===== config.mk =====
export PLATFORM = asap7
export DESIGN_NAME = uart_mmio
export DESIGN_NICKNAME = d
export VERILOG_FILES = /design/src/rtl/uart_mmio.sv
export SDC_FILE = /design/constraint.sdc
export NUM_CORES = 1
export LEC_CHECK = 0
export BUFFER_PORTS_ARGS = -buffer_cell BUFx2_ASAP7_75t_R
export CORE_UTILIZATION = 30
export CORNER = BC
export CTS_CLUSTER_DIAMETER = 25
export DETAILED_ROUTE_END_ITERATION = 7
export PLACE_DENSITY = 0.53
export SYNTH_ARGS = -nofsm -noshare
export SYNTH_HDL_FRONTEND = slang
export SYNTH_SLANG_ARGS = --single-unit

===== constraint.sdc =====
# times in ps, capacitances in fF
create_clock -name clk -period 350 [get_ports clk]
set_input_delay 17.5 -clock clk [delete_from_list [all_inputs] [get_ports clk]]
set_output_delay 17.5 -clock clk [all_outputs]
set_load 5 [all_outputs]

===== src/rtl/uart_mmio.sv =====
// Memory-mapped UART bridge for the Riscv151 data port: status/RX/TX registers,
// an RX byte FIFO, a single-byte TX holding register and cycle/instruction counters.
module uart_mmio #(
  parameter int RX_FIFO_DEPTH = 4
) (
  input  logic        clk,
  input  logic        rst,
  input  logic [31:0] addr,
  input  logic [31:0] wdata,
  input  logic [3:0]  we,
  input  logic        re,
  output logic [31:0] rdata,
  input  logic        inst_retired,
  output logic [7:0]  uart_tx_data,
  output logic        uart_tx_valid,
  input  logic        uart_tx_ready,
  input  logic [7:0]  uart_rx_data,
  input  logic        uart_rx_valid,
  output logic        uart_rx_ready
);

  localparam int AW = $clog2(RX_FIFO_DEPTH);

  localparam logic [7:0] OFF_STATUS  = 8'h00;
  localparam logic [7:0] OFF_RX_DATA = 8'h04;
  localparam logic [7:0] OFF_TX_DATA = 8'h08;
  localparam logic [7:0] OFF_CYCLES  = 8'h10;
  localparam logic [7:0] OFF_INSTS   = 8'h14;
  localparam logic [7:0] OFF_CNT_RST = 8'h18;

  logic [7:0]  rx_mem [RX_FIFO_DEPTH];
  logic [AW:0] rd_ptr_q, rd_ptr_d, wr_ptr_q, wr_ptr_d;
  logic        tx_full_q, tx_full_d;
  logic [7:0]  tx_byte_q, tx_byte_d;
  logic [31:0] cyc_q, cyc_d, inst_q, inst_d;
  logic [31:0] rdata_q, rdata_d;

  logic        sel, store, fifo_empty, fifo_full, push, pop;
  logic [7:0]  offset, rx_head;
  logic [31:0] read_val;

  assign sel        = (addr[31:28] == 4'h8);
  assign offset     = addr[7:0];
  assign store      = sel && (we != 4'b0000);
  assign fifo_empty = (rd_ptr_q == wr_ptr_q);
  // Same slot index with differing wrap bits means the writer is a full lap ahead.
  assign fifo_full  = (rd_ptr_q[AW] != wr_ptr_q[AW]) &&
                      (rd_ptr_q[AW-1:0] == wr_ptr_q[AW-1:0]);
  assign rx_head    = rx_mem[rd_ptr_q[AW-1:0]];

  assign uart_rx_ready = !fifo_full && !rst;
  assign push          = uart_rx_valid && uart_rx_ready;
  assign pop           = sel && re && (offset == OFF_RX_DATA) && !fifo_empty;

  assign uart_tx_valid = tx_full_q && !rst;
  assign uart_tx_data  = rst ? 8'h00 : tx_byte_q;
  assign rdata         = rst ? 32'h0 : rdata_q;

  always_comb begin
    read_val = 32'h0;
    if (sel) begin
      case (offset)
        OFF_STATUS:  read_val = {30'b0, !fifo_empty, !tx_full_q};
        OFF_RX_DATA: read_val = fifo_empty ? 32'h0 : {24'b0, rx_head};
        OFF_CYCLES:  read_val = cyc_q;
        OFF_INSTS:   read_val = inst_q;
        default:     read_val = 32'h0;
      endcase
    end
  end

  always_comb begin
    rdata_d   = re ? read_val : rdata_q;
    rd_ptr_d  = pop  ? rd_ptr_q + 1'b1 : rd_ptr_q;
    wr_ptr_d  = push ? wr_ptr_q + 1'b1 : wr_ptr_q;
    tx_full_d = tx_full_q;
    tx_byte_d = tx_byte_q;
    // Occupancy is judged on the pre-edge state, so a store in the draining cycle is lost.
    if (tx_full_q) begin
      if (uart_tx_ready) tx_full_d = 1'b0;
    end else if (store && (offset == OFF_TX_DATA)) begin
      tx_full_d = 1'b1;
      tx_byte_d = wdata[7:0];
    end
    if (store && (offset == OFF_CNT_RST)) begin
      cyc_d  = 32'h0;
      inst_d = 32'h0;
    end else begin
      cyc_d  = cyc_q + 32'd1;
      inst_d = inst_q + {31'b0, inst_retired};
    end
  end

  always_ff @(posedge clk) begin
    if (rst) begin
      rdata_q   <= 32'h0;
      rd_ptr_q  <= '0;
      wr_ptr_q  <= '0;
      tx_full_q <= 1'b0;
      tx_byte_q <= 8'h00;
      cyc_q     <= 32'h0;
      inst_q    <= 32'h0;
    end else begin
      rdata_q   <= rdata_d;
      rd_ptr_q  <= rd_ptr_d;
      wr_ptr_q  <= wr_ptr_d;
      tx_full_q <= tx_full_d;
      tx_byte_q <= tx_byte_d;
      cyc_q     <= cyc_d;
      inst_q    <= inst_d;
    end
  end

  always_ff @(posedge clk) begin
    if (push) rx_mem[wr_ptr_q[AW-1:0]] <= uart_rx_data;
  end

endmodule


* Word-level counts from Yosys, hierarchy flattened
Memory sizes are Yosys's and may differ from the RTL's. A register that Yosys moved wholly into a read port is not among the register bits. Cells that the tools add are included.
Operators by class: multiplexer cells 12, bitwise logic cells 1, equality and inequality tests 9, $add $sub $neg 4, reduce and logical (&&, ||, !) cells 18
Operators with widths (number):
- $pmux 32 s4 | 1
- $mux 32 | 2
- $add 32x1->32 | 1
- $add 32x1->32 const B | 1
- $eq 8x5->1 const B | 3
- $mux 8 | 2
- $logic_and 1x1->1 | 10
- $eq 8x3->1 const B | 1
- $eq 8x4->1 const B | 1
- $logic_not 8->1 | 1
- $add 3x1->3 const B | 2
- $mux 1 | 5
- $eq 4x4->1 const B | 1
- $logic_not 1->1 | 4
- $mux 2 | 2
- $reduce_bool 4->1 | 1
- $eq 3x3->1 | 1
- $eq 2x2->1 | 1
- $reduce_and 2->1 | 1
- $reduce_or 2->1 | 1
- $ne 1x1->1 | 1
- $not 1->1 | 1
Word-level totals: input port bits 82, bits in writable memories 32, output and inout bits 42, register bits after elaboration 111, memories 1, word-level logic and storage cells 52
Memories:
- rx_mem | words 4, width 8, rd ports 1, clocked after memory_dff 1, write ports 1, line 31 | logic [7:0] rx_mem [RX_FIFO_DEPTH];

* Longest topological paths before layout
Gate-level depths: netlist (run 1).
depth in word-level cells 7, gate-level depth with buffers 9, gate-level depth less buffers 5

* Worst setup path after synthesis (run 1)
Ideal clock, no wire load.
path kind reg-to-reg, start register cyc_q[1], end register cyc_q[16], clock period less this slack 230.6 ps, arrival time 215.6 ps, path buffers 0, stages on the path, launching flop included 6, library setup time 15.0 ps, required time 335.0 ps, path slack 119.4 ps, path through DFFHQNx1 -> OR5x1 -> OR4x2 -> OR5x1 -> XOR2x2 -> AND2x2
Between the ends: word-level cells in the longest chain between the ends 1
RTL lines:
- start, declared | line 35 | logic [31:0] cyc_q, cyc_d, inst_q, inst_d;
- start signal, assigned | line 109 | cyc_q <= cyc_d;
- $add 32x1->32 | line 89 | cyc_d = cyc_q + 32'd1;
No other way between the ends. A chain may end at the register's enable or synchronous reset.

* Worst setup path in the final report (run 1)
start register cyc_q[0], end register cyc_q[27]
The elaborated chain is that of the path after synthesis.

==> flow_summary_export.csv, run 1 <==
group,metric,value,unit
power,ir_drop,5.05,mV
final_layout,n_antenna_cell,0,
critical_path,ff2ff_path_depth,5,
timing,fmax,3870,MHz
placement,dp_hpwl,1480,um
timing,drv_slew,0,
drt,drt-initial-drc-count,152,
synthesis,synth_cell_types,33,
min_path,worstHoldStart,"inst_retired",
power,power_density,12800,mW/mm^2
floorplanning,coreArea,338,um^2
critical_path,crit_required,401,ps
drt,dr_total_vias,7161,
floorplanning,die_area,419,um^2
run,drv_cap,0,
cts,clk_pin_slew_worst_paths,12,ps
timing,hold_viol,0,
cts,clk-insertion-delay-late,63,ps
synthesis,syn-num-nets,838,
final_layout,final_common_cell,"BUFx2",
drt,post_drt_wl_per_cell,2.03,um
critical_path,r2r_start,"cyc_q[0]",
timing,fin_crit_sh,0.739,
synthesis,syn_avg_cell_area,0.135,um^2
timing,slew_headroom,0.564,
timing,clock_skew,4.42,ps
synthesis,synth.cell_area,102,um^2
critical_path,critical_path_arrival,310,ps
drt,drcViolationCount,0,
drt,avgViaCountPerCell,6.95,
final_layout,nets,964,
global_route,grt-ovfl-total,0,
min_path,holdPathStages,5,
synthesis,ys_warn_count,1,
critical_path,startpoint_type,"flip-flop",
critical_path,rrSetupSlack,91,ps
cts,htreeDepth,4,
synthesis,synth.top_cell.area_share,0.413,
final_layout,layout_common_cells,"152 x BUFx2, 145 x DFFHQNx1, 92 x NOR2x1",
cts,root_buffer,"BUFx4",
cts,cts_resized,0,
synthesis,yosysSeqAreaShare,0.413,
cts,cts_hold_buf,72,
synthesis,synth_seq_cells,145,
floorplanning,ios,124,
timing,setup_viol,0,
drt,dr.pass1.iters,4,
final_layout,fillCellCount,1635,
drt,postRouteAntennaNets,0,
global_route,grt_use_total,0.0615,
synthesis,yosysTopAreaCell,"DFFHQNx1",
min_path,hp-class,"in -> reg",
critical_path,rr_endpoint,"cyc_q[27]",
global_route,grt_pass1_vias,6581,
cts,cts_setup_buffers,0,
critical_path,worstSetupPathType,"reg -> reg",
drt,wl,2100,um
timing,period_minus_slack,259,ps
power,leakage,71.0,nW
floorplanning,fp-row-count,68,
timing,grt_setup_unrepaired,"no",
global_route,grt_first_pass_wirelength,3290,um
timing,finalSetupTns,0,ps
final_layout,synthToLayoutAreaGrowth,16.9,%
min_path,worstHoldEndpoint,"inst_q[1]",
synthesis,async_reset_ff_frac,0,
floorplanning,start_util,0.303,
cts,cts_buffers,17,
outcome,status,"complete, no violations",
cts,cts_sinks,145,
cts,cts_tree,"built",
critical_path,path_max_fanout,9,
synthesis,synth_flop_cell,"DFFHQNx1",
critical_path,crit_path_end_kind,"flip-flop",
timing,worstMarginPinSlew,140,ps
final_layout,fin_util,0.354,
synthesis,synth_area_leaders,"DFFHQNx1 41%, NOR2x1 7.9%, OAI22x1 4.4%, OAI21x1 3.8%, AO21x1 3.6%",
global_route,grt_max_degree,43,
placement,io_buffers,79,
floorplanning,die_y,20.5,um
placement,place_congestion,0.536,
final_layout,drive_above_1_share,0.339,
synthesis,synthCells,756,
floorplanning,die_w,20.5,um
cts,clk_path_buf_depth,2,
[kinds of logic after synthesis]
kind of cell              Yosys count  synth area share
AOI/OAI and AO/OA                 174             0.200
xor gates and xnor gates           26            0.0407
buffers and inverters              94            0.0577
DFF                               145             0.413
and+or+nand+nor                   317             0.288
[cell type report]
class | instances | area, um^2 | area share
clock inverter | 4 | 0.365 | 0.00305
timing repair buffer | 162 | 12.0 | 0.100
sequential | 145 | 42.3 | 0.353
multi-input combinational | 517 | 54.2 | 0.453
inverter | 39 | 1.72 | 0.0144
tap | 136 | 3.97 | 0.0332
clock buffer | 28 | 5.16 | 0.0431
[Yosys cell counts (2+ instances only)]
cell type / n
OR5x1: 19
NAND2x1: 37
INVx1: 38
DFFHQNx1: 145
XNOR2x2: 7
AO22x1: 24
NOR3x1: 5
AOI21x1: 5
AND4x1: 8
XOR2x2: 19
OA211x2: 19
AO21x1: 42
OA21x2: 15
AND3x1: 37
NOR2x1: 92
OA31x2: 2
BUFx3: 7
NAND3x1: 3
OR2x2: 18
OAI21x1: 33
AND5x1: 3
OR3x1: 41
BUFx2: 47
OR4x1: 27
AND2x2: 25
OAI22x1: 31
[through the flow]
stage	power, mW	setup slack [ps]	cell area, um^2	hold WS [ps]	instances
2_1_floorplan	0.855	119	102	21.1	756
3_3_place_gp	0.874	93.4	109	34.7	927
3_5_place_dp	0.874	93.8	109	34.8	927
4_1_cts	1.54	96.3	120	0.433	1031
5_1_grt	1.57	87.0	120	1.05	1031
6_report	1.53	91.4	120	2.10	1031
[worst max-delay path, stage by stage, from the launching register on]
cell and delay (ps):
DFFHQNx1 53, OR5x1 46, OR4x2 45, OR4x1 55
OR3x1 33, AOI21x1 10
[worst max path at each step]
stage          startpoint   endpoint  slack [ps]  cells after the start
2_1_floorplan    cyc_q[1]  cyc_q[16]         119                      5
3_3_place_gp     cyc_q[1]  cyc_q[27]          93                      5
3_5_place_dp     cyc_q[1]  cyc_q[27]          94                      5
4_1_cts          cyc_q[1]  cyc_q[27]          96                      5
5_1_grt          cyc_q[0]  cyc_q[27]          87                      5
6_report         cyc_q[0]  cyc_q[27]          91                      5
[power by group]
group          total [mW]  switching [mW]  internal, mW
logic               0.153          0.0662        0.0866
registers           0.720          0.0316         0.688
clock network       0.659           0.255         0.405
[layer usage]
metal  GRT usage  routed length, um  vias to the layer above
M7             0                  0                        -
M1             -                  -                     2916
M4        0.0168                128                       50
M2         0.155                984                     3931
M3         0.113                937                      264
M6             0                  0                        0
M5        0.0160                 48                        0
[sequential cells by signal, summed over array words and instances (netlist names), named ones only]
signal and count:
cyc_q 32, inst_q 32, rdata_q 32, rx_mem 32
tx_byte_q 8, rd_ptr_q 3, wr_ptr_q 3, tx_full_q 1
(Power assumes the default switching activity.)
==> inputs of run 2 (changes only) <==
- ABC_AREA: not set -> 1
- clock period: 350 -> 270 ps (I/O delays scaled with it)
==> flow_summary_export.csv, run 2 <==
group,metric,value,unit
power,power,2.12,mW
synthesis,synth_seq_cells,145,
synthesis,synth_cell_types,28,
synthesis,async_reset_ff_frac,0,
timing,worstMarginPinSlew,118,ps
floorplanning,ios,124,
drt,avgViaCountPerCell,6.23,
cts,cts_tree,"built",
timing,finalSetupTns,0,ps
timing,grt_setup_unrepaired,"no",
final_layout,drive_above_1_share,0.256,
timing,drv_slew,0,
floorplanning,die_y,22.2,um
final_layout,synthToLayoutAreaGrowth,16.8,%
synthesis,synth.top_cell.area_share,0.347,
synthesis,syn_avg_cell_area,0.122,um^2
cts,cts_hold_buf,78,
drt,wl,2410,um
synthesis,synth.cell_area,122,um^2
critical_path,crit_path_end_kind,"flip-flop",
cts,clk-insertion-delay-late,66,ps
synthesis,synthCells,999,
power,power_density,14900,mW/mm^2
floorplanning,die_area,491,um^2
global_route,grt-ovfl-total,0,
cts,cts_resized,0,
drt,dr_total_vias,8179,
critical_path,slowest_delay,58,ps
synthesis,synth_commonest_cells,"183 x NOR2x1, 154 x NAND2x1, 145 x DFFHQNx1",
final_layout,nets,1234,
global_route,grt_pass1_vias,7839,
min_path,hp-class,"in -> reg",
critical_path,crit_required,323,ps
final_layout,fillCellCount,1971,
cts,htreeDepth,4,
final_layout,final_common_cell,"NOR2x1",
synthesis,ys_warn_count,1,
critical_path,critical_path_arrival,276,ps
critical_path,cp-startpoint,"rd_ptr_q[0]",
placement,dpl.cell_count,1203,
critical_path,r2r_start,"rd_ptr_q[0]",
final_layout,n_antenna_cell,0,
synthesis,yosysSeqAreaShare,0.347,
synthesis,synth_flop_cell,"DFFHQNx1",
global_route,grt_use_total,0.0623,
placement,io_buffers,79,
cts,root_buffer,"BUFx4",
global_route,grt_max_degree,39,
floorplanning,die_w,22.2,um
cts,clk_pin_slew_worst_paths,12,ps
placement,dp_hpwl,1780,um
cts,cts_buffers,17,
timing,period_minus_slack,223,ps
min_path,worstHoldStart,"addr[2]",
power,leakage,87.0,nW
critical_path,crit_chain,"XNOR2x1, NAND2x1, OAI21x1, NOR3x1, BUFx3, NAND3x1, NAND2x1",
cts,cts_sinks,145,
synthesis,syn-num-nets,1081,
placement,place_congestion,0.539,
critical_path,worstSetupPathType,"reg -> reg",
power,ir_drop,6.13,mV
outcome,status,"complete, no violations",
floorplanning,coreArea,401,um^2
critical_path,slowest_stage,"DFFHQNx1",
critical_path,crit_top_cell,"NAND2x1",
timing,hold_viol,0,
run,drv_cap,0,
timing,clock_skew,4.86,ps
drt,routed-wl-m3,1250,um
global_route,grt_first_pass_wirelength,3860,um
drt,drcViolationCount,0,
cts,clk_path_buf_depth,2,
drt,m2_length,991,um
floorplanning,fp-row-count,74,
drt,postRouteAntennaNets,0,
timing,fin_crit_sh,0.827,
synthesis,yosysMostFrequentCell,"NOR2x1",
critical_path,startpoint_type,"flip-flop",
drt,drt-initial-drc-count,76,
timing,setup_viol,0,
floorplanning,start_util,0.304,
drt,dr.pass1.iters,4,
critical_path,path_max_fanout,14,
drt,post_drt_wl_per_cell,1.84,um
final_layout,fin_cells,1313,
synthesis,synth_area_leaders,"DFFHQNx1 35%, NOR2x1 13%, NAND2x1 11%, OAI21x1 8.5%, NAND3x1 5.1%",
timing,fmax,4480,MHz
timing,slew_headroom,0.630,
final_layout,layout_common_cells,"183 x NOR2x1, 160 x BUFx2, 154 x NAND2x1",
drt,dr_wl_m4,99,um
cts,cts_setup_buffers,0,
synthesis,yosysTopAreaCell,"DFFHQNx1",
==> run 2: stage by stage <==
step           hold WS [ps]  area, um^2  setup WS, ps  utilization
2_1_floorplan          16.8         122          66.9            -
3_3_place_gp           29.8         130          50.1        0.324
3_5_place_dp           29.7         130          47.0        0.324
4_1_cts                1.12         142          45.9        0.355
5_1_grt                3.74         142          38.0        0.355
6_report               3.70         142          46.6        0.355
==> run 2: path summary, 6_finish.rpt <==
kind	endpoint	slack, ps	cells after the start
setup reg to reg	rx_mem[0][5]	47	7
setup / recovery	rx_mem[0][5]	47	7
hold / removal	rd_ptr_q[0]	4	5
hold reg to reg	rx_mem[1][2]	42	3
==> run 2: power by group <==
part,internal [mW],switching (mW)
Combinational,0.0898,0.128
Sequential,0.873,0.0142
Clock,0.681,0.339
Total,1.64,0.481
==> run 2: cells by family after synthesis <==
family,after synthesis,share of synthesized area
AOI/OAI and AO/OA,184,0.176
xor gates and xnor gates,21,0.0279
buffers and inverters,178,0.0770
DFF,145,0.347
and+or+nand+nor,471,0.373
==> run 2: layout make-up <==
type,instances,area (um^2),area share
clock buffer,30,6.50,0.0456
clock inverter,2,0.146,0.00102
inverter,141,6.20,0.0435
multi-input combinational,676,70.3,0.493
sequential,145,42.3,0.297
tap,148,4.32,0.0303
timing repair buffer,171,12.7,0.0894
==> run 2: critical path, delay by kind of cell (launching register included) <==
kind / cells / cell delay [ps]
AOI/OAI and AO/OA: 1 / 12
xor gates and xnor gates: 1 / 27
DFF: 1 / 58
and+or+nand+nor: 4 / 67
buffers and inverters: 1 / 39
==> run 2: per-layer routing <==
layer / up-vias / GRT usage / share of wire
M1: 3444 / - / -
M2: 4438 / 0.136 / 0.41
M3: 220 / 0.131 / 0.52
M4: 77 / 0.0183 / 0.041
M5: 0 / 0.0165 / 0.029
M6: 0 / 0 / 0
M7: - / 0 / 0
==> inputs of run 3 (changes only) <==
- PLACE_DENSITY: 0.53 -> 0.55
- clock period: 270 -> 204 ps (I/O delays scaled with it)
==> flow_summary_export.csv, run 3 (same netlist as run 2, synthesis figures left out) <==
group,metric,value,unit
timing,slew_headroom,0.680,
cts,clk_pin_slew_worst_paths,12,ps
drt,post_drt_wl_per_cell,1.78,um
final_layout,nets,1300,
timing,grt_setup_unrepaired,"no",
cts,htreeDepth,4,
drt,top_layer_used,"M5",
drt,postRouteAntennaNets,0,
global_route,grt-ovfl-total,0,
critical_path,crit_path_end_kind,"flip-flop",
final_layout,fin_cells,1377,
global_route,grt_max_degree,33,
floorplanning,die_area,491,um^2
critical_path,crit_chain,"XNOR2x2, OAI21x1, NOR2x1, NAND2x2, BUFx6f, NAND2x1, OAI21x1, BUFx2",
global_route,grt_first_pass_wirelength,3950,um
run,drv_cap,0,
cts,cts_buffers,17,
floorplanning,die_y,22.2,um
drt,m2_length,993,um
timing,layout_setup_ws,7.87,ps
min_path,holdPathStages,7,
timing,fin_crit_sh,0.961,
placement,dpl.cell_count,1253,
drt,routed-wl-m3,1260,um
critical_path,critPathTopFamily,"simple AND/OR/NAND/NOR gates",
critical_path,path_depth,8,
critical_path,critical_path_arrival,251,ps
outcome,status,"complete, no violations",
placement,dp_hpwl,1870,um
drt,wl,2450,um
floorplanning,start_util,0.304,
drt,drcViolationCount,0,
final_layout,fillCellCount,1921,
placement,place_worst_setup_slack,8.09,ps
critical_path,worstSetupPathType,"reg -> reg",
placement,place_congestion,0.538,
timing,setup_viol,0,
power,leakage,94.1,nW
floorplanning,die_w,22.2,um
critical_path,ff2ff_path_depth,8,
drt,dr.pass1.iters,3,
power,ir_drop,5.80,mV
timing,worstMarginPinSlew,102,ps
cts,root_buffer,"BUFx4",
final_layout,layout_common_cells,"183 x NOR2x1, 171 x BUFx2, 154 x NAND2x1",
final_layout,synthToLayoutAreaGrowth,20.8,%
timing,finalSetupTns,0,ps
critical_path,path_max_fanout,10,
critical_path,startpoint_type,"flip-flop",
cts,clk_path_buf_depth,2,
drt,avgViaCountPerCell,6.07,
critical_path,worst-path-buf-inv,2,
final_layout,drive_above_1_share,0.295,
global_route,grt_use_total,0.0639,
drt,drt-initial-drc-count,84,
cts,clk-insertion-delay-late,65,ps
global_route,grt_pass1_vias,8093,
timing,period_minus_slack,196,ps
timing,fmax,5100,MHz
critical_path,crit_required,259,ps
final_layout,fin_area,147,um^2
timing,hold_viol,0,
cts,cts_tree,"built",
placement,place_area,135,um^2
floorplanning,ios,124,
final_layout,n_antenna_cell,0,
floorplanning,coreArea,401,um^2
power,power_density,18100,mW/mm^2
critical_path,crit_top_cell,"OAI21x1",
final_layout,final_common_cell,"NOR2x1",
cts,cts_sinks,145,
drt,dr_wl_m4,131,um
min_path,hp-class,"in -> reg",
timing,clock_skew,4.22,ps
critical_path,slowest_stage,"DFFHQNx1",
critical_path,slowest_delay,43,ps
timing,holdWs,3.33,ps
timing,drv_slew,0,
placement,io_buffers,79,
floorplanning,fp-row-count,74,
drt,dr_total_vias,8363,
[run 3: cell count changes in the layout (fill, tap and decap cells not counted), sizes merged]
cell and change:
BUF +61, INV +3
[run 3: area by class of cell]
| class | count | area (um^2) | share of cell area |
|---|---|---|---|
| repair buffers | 237 | 18.5 | 0.126 |
| clock buffers | 25 | 5.29 | 0.0359 |
| well taps | 148 | 4.32 | 0.0293 |
| flip-flops and latches | 145 | 42.3 | 0.287 |
| multi-input cells | 676 | 70.3 | 0.477 |
| clock inverters | 5 | 0.394 | 0.00267 |
| inverters | 141 | 6.20 | 0.0421 |
[run 3: metal layers]
layer | global-route usage | up-vias
M3 | 0.134 | 269
M7 | 0 | -
M5 | 0.0159 | 0
M6 | 0 | 0
M4 | 0.0197 | 72
M2 | 0.140 | 4449
M1 | - | 3573
[run 3: worst register-to-register path, stage by stage (launching register included)]
cell and delay, ps:
DFFHQNx1 43, XNOR2x2 32, OAI21x1 16, NOR2x1 22, NAND2x2 21, BUFx6f 21, NAND2x1 13, OAI21x1 6
BUFx2 14
[run 3: path summary, 6_finish.rpt]
check / start / to / slack (ps)
worst max register to register: wr_ptr_q[2] / rx_mem[3][5] / 8
worst min register to register: rx_mem[1][5] / rx_mem[1][5] / 42
worst max-delay path: wr_ptr_q[2] / rx_mem[3][5] / 8
worst min-delay path: uart_rx_valid / wr_ptr_q[1] / 3
[run 3: stage by stage]
step                utilization  total power [mW]
finish                    0.367              2.67
global route              0.367              2.74
CTS                       0.367              2.69
detailed placement        0.336              1.48
global placement          0.336              1.47
floorplan                     -              1.43
[run 3: what timing repair did]
action                                  4_1_cts  5_1_grt
hold buffers                                 93        0
endpoints found under the setup margin        0        2
setup buffers                                 0        1
hold endpoints to repair                     56        0
resized for setup                             0        1
[run 3: report_power, final]
group / switching [mW] / internal [mW]
sequential: 0.0169 / 1.16
combinational: 0.177 / 0.137
clock: 0.448 / 0.740
total: 0.641 / 2.03
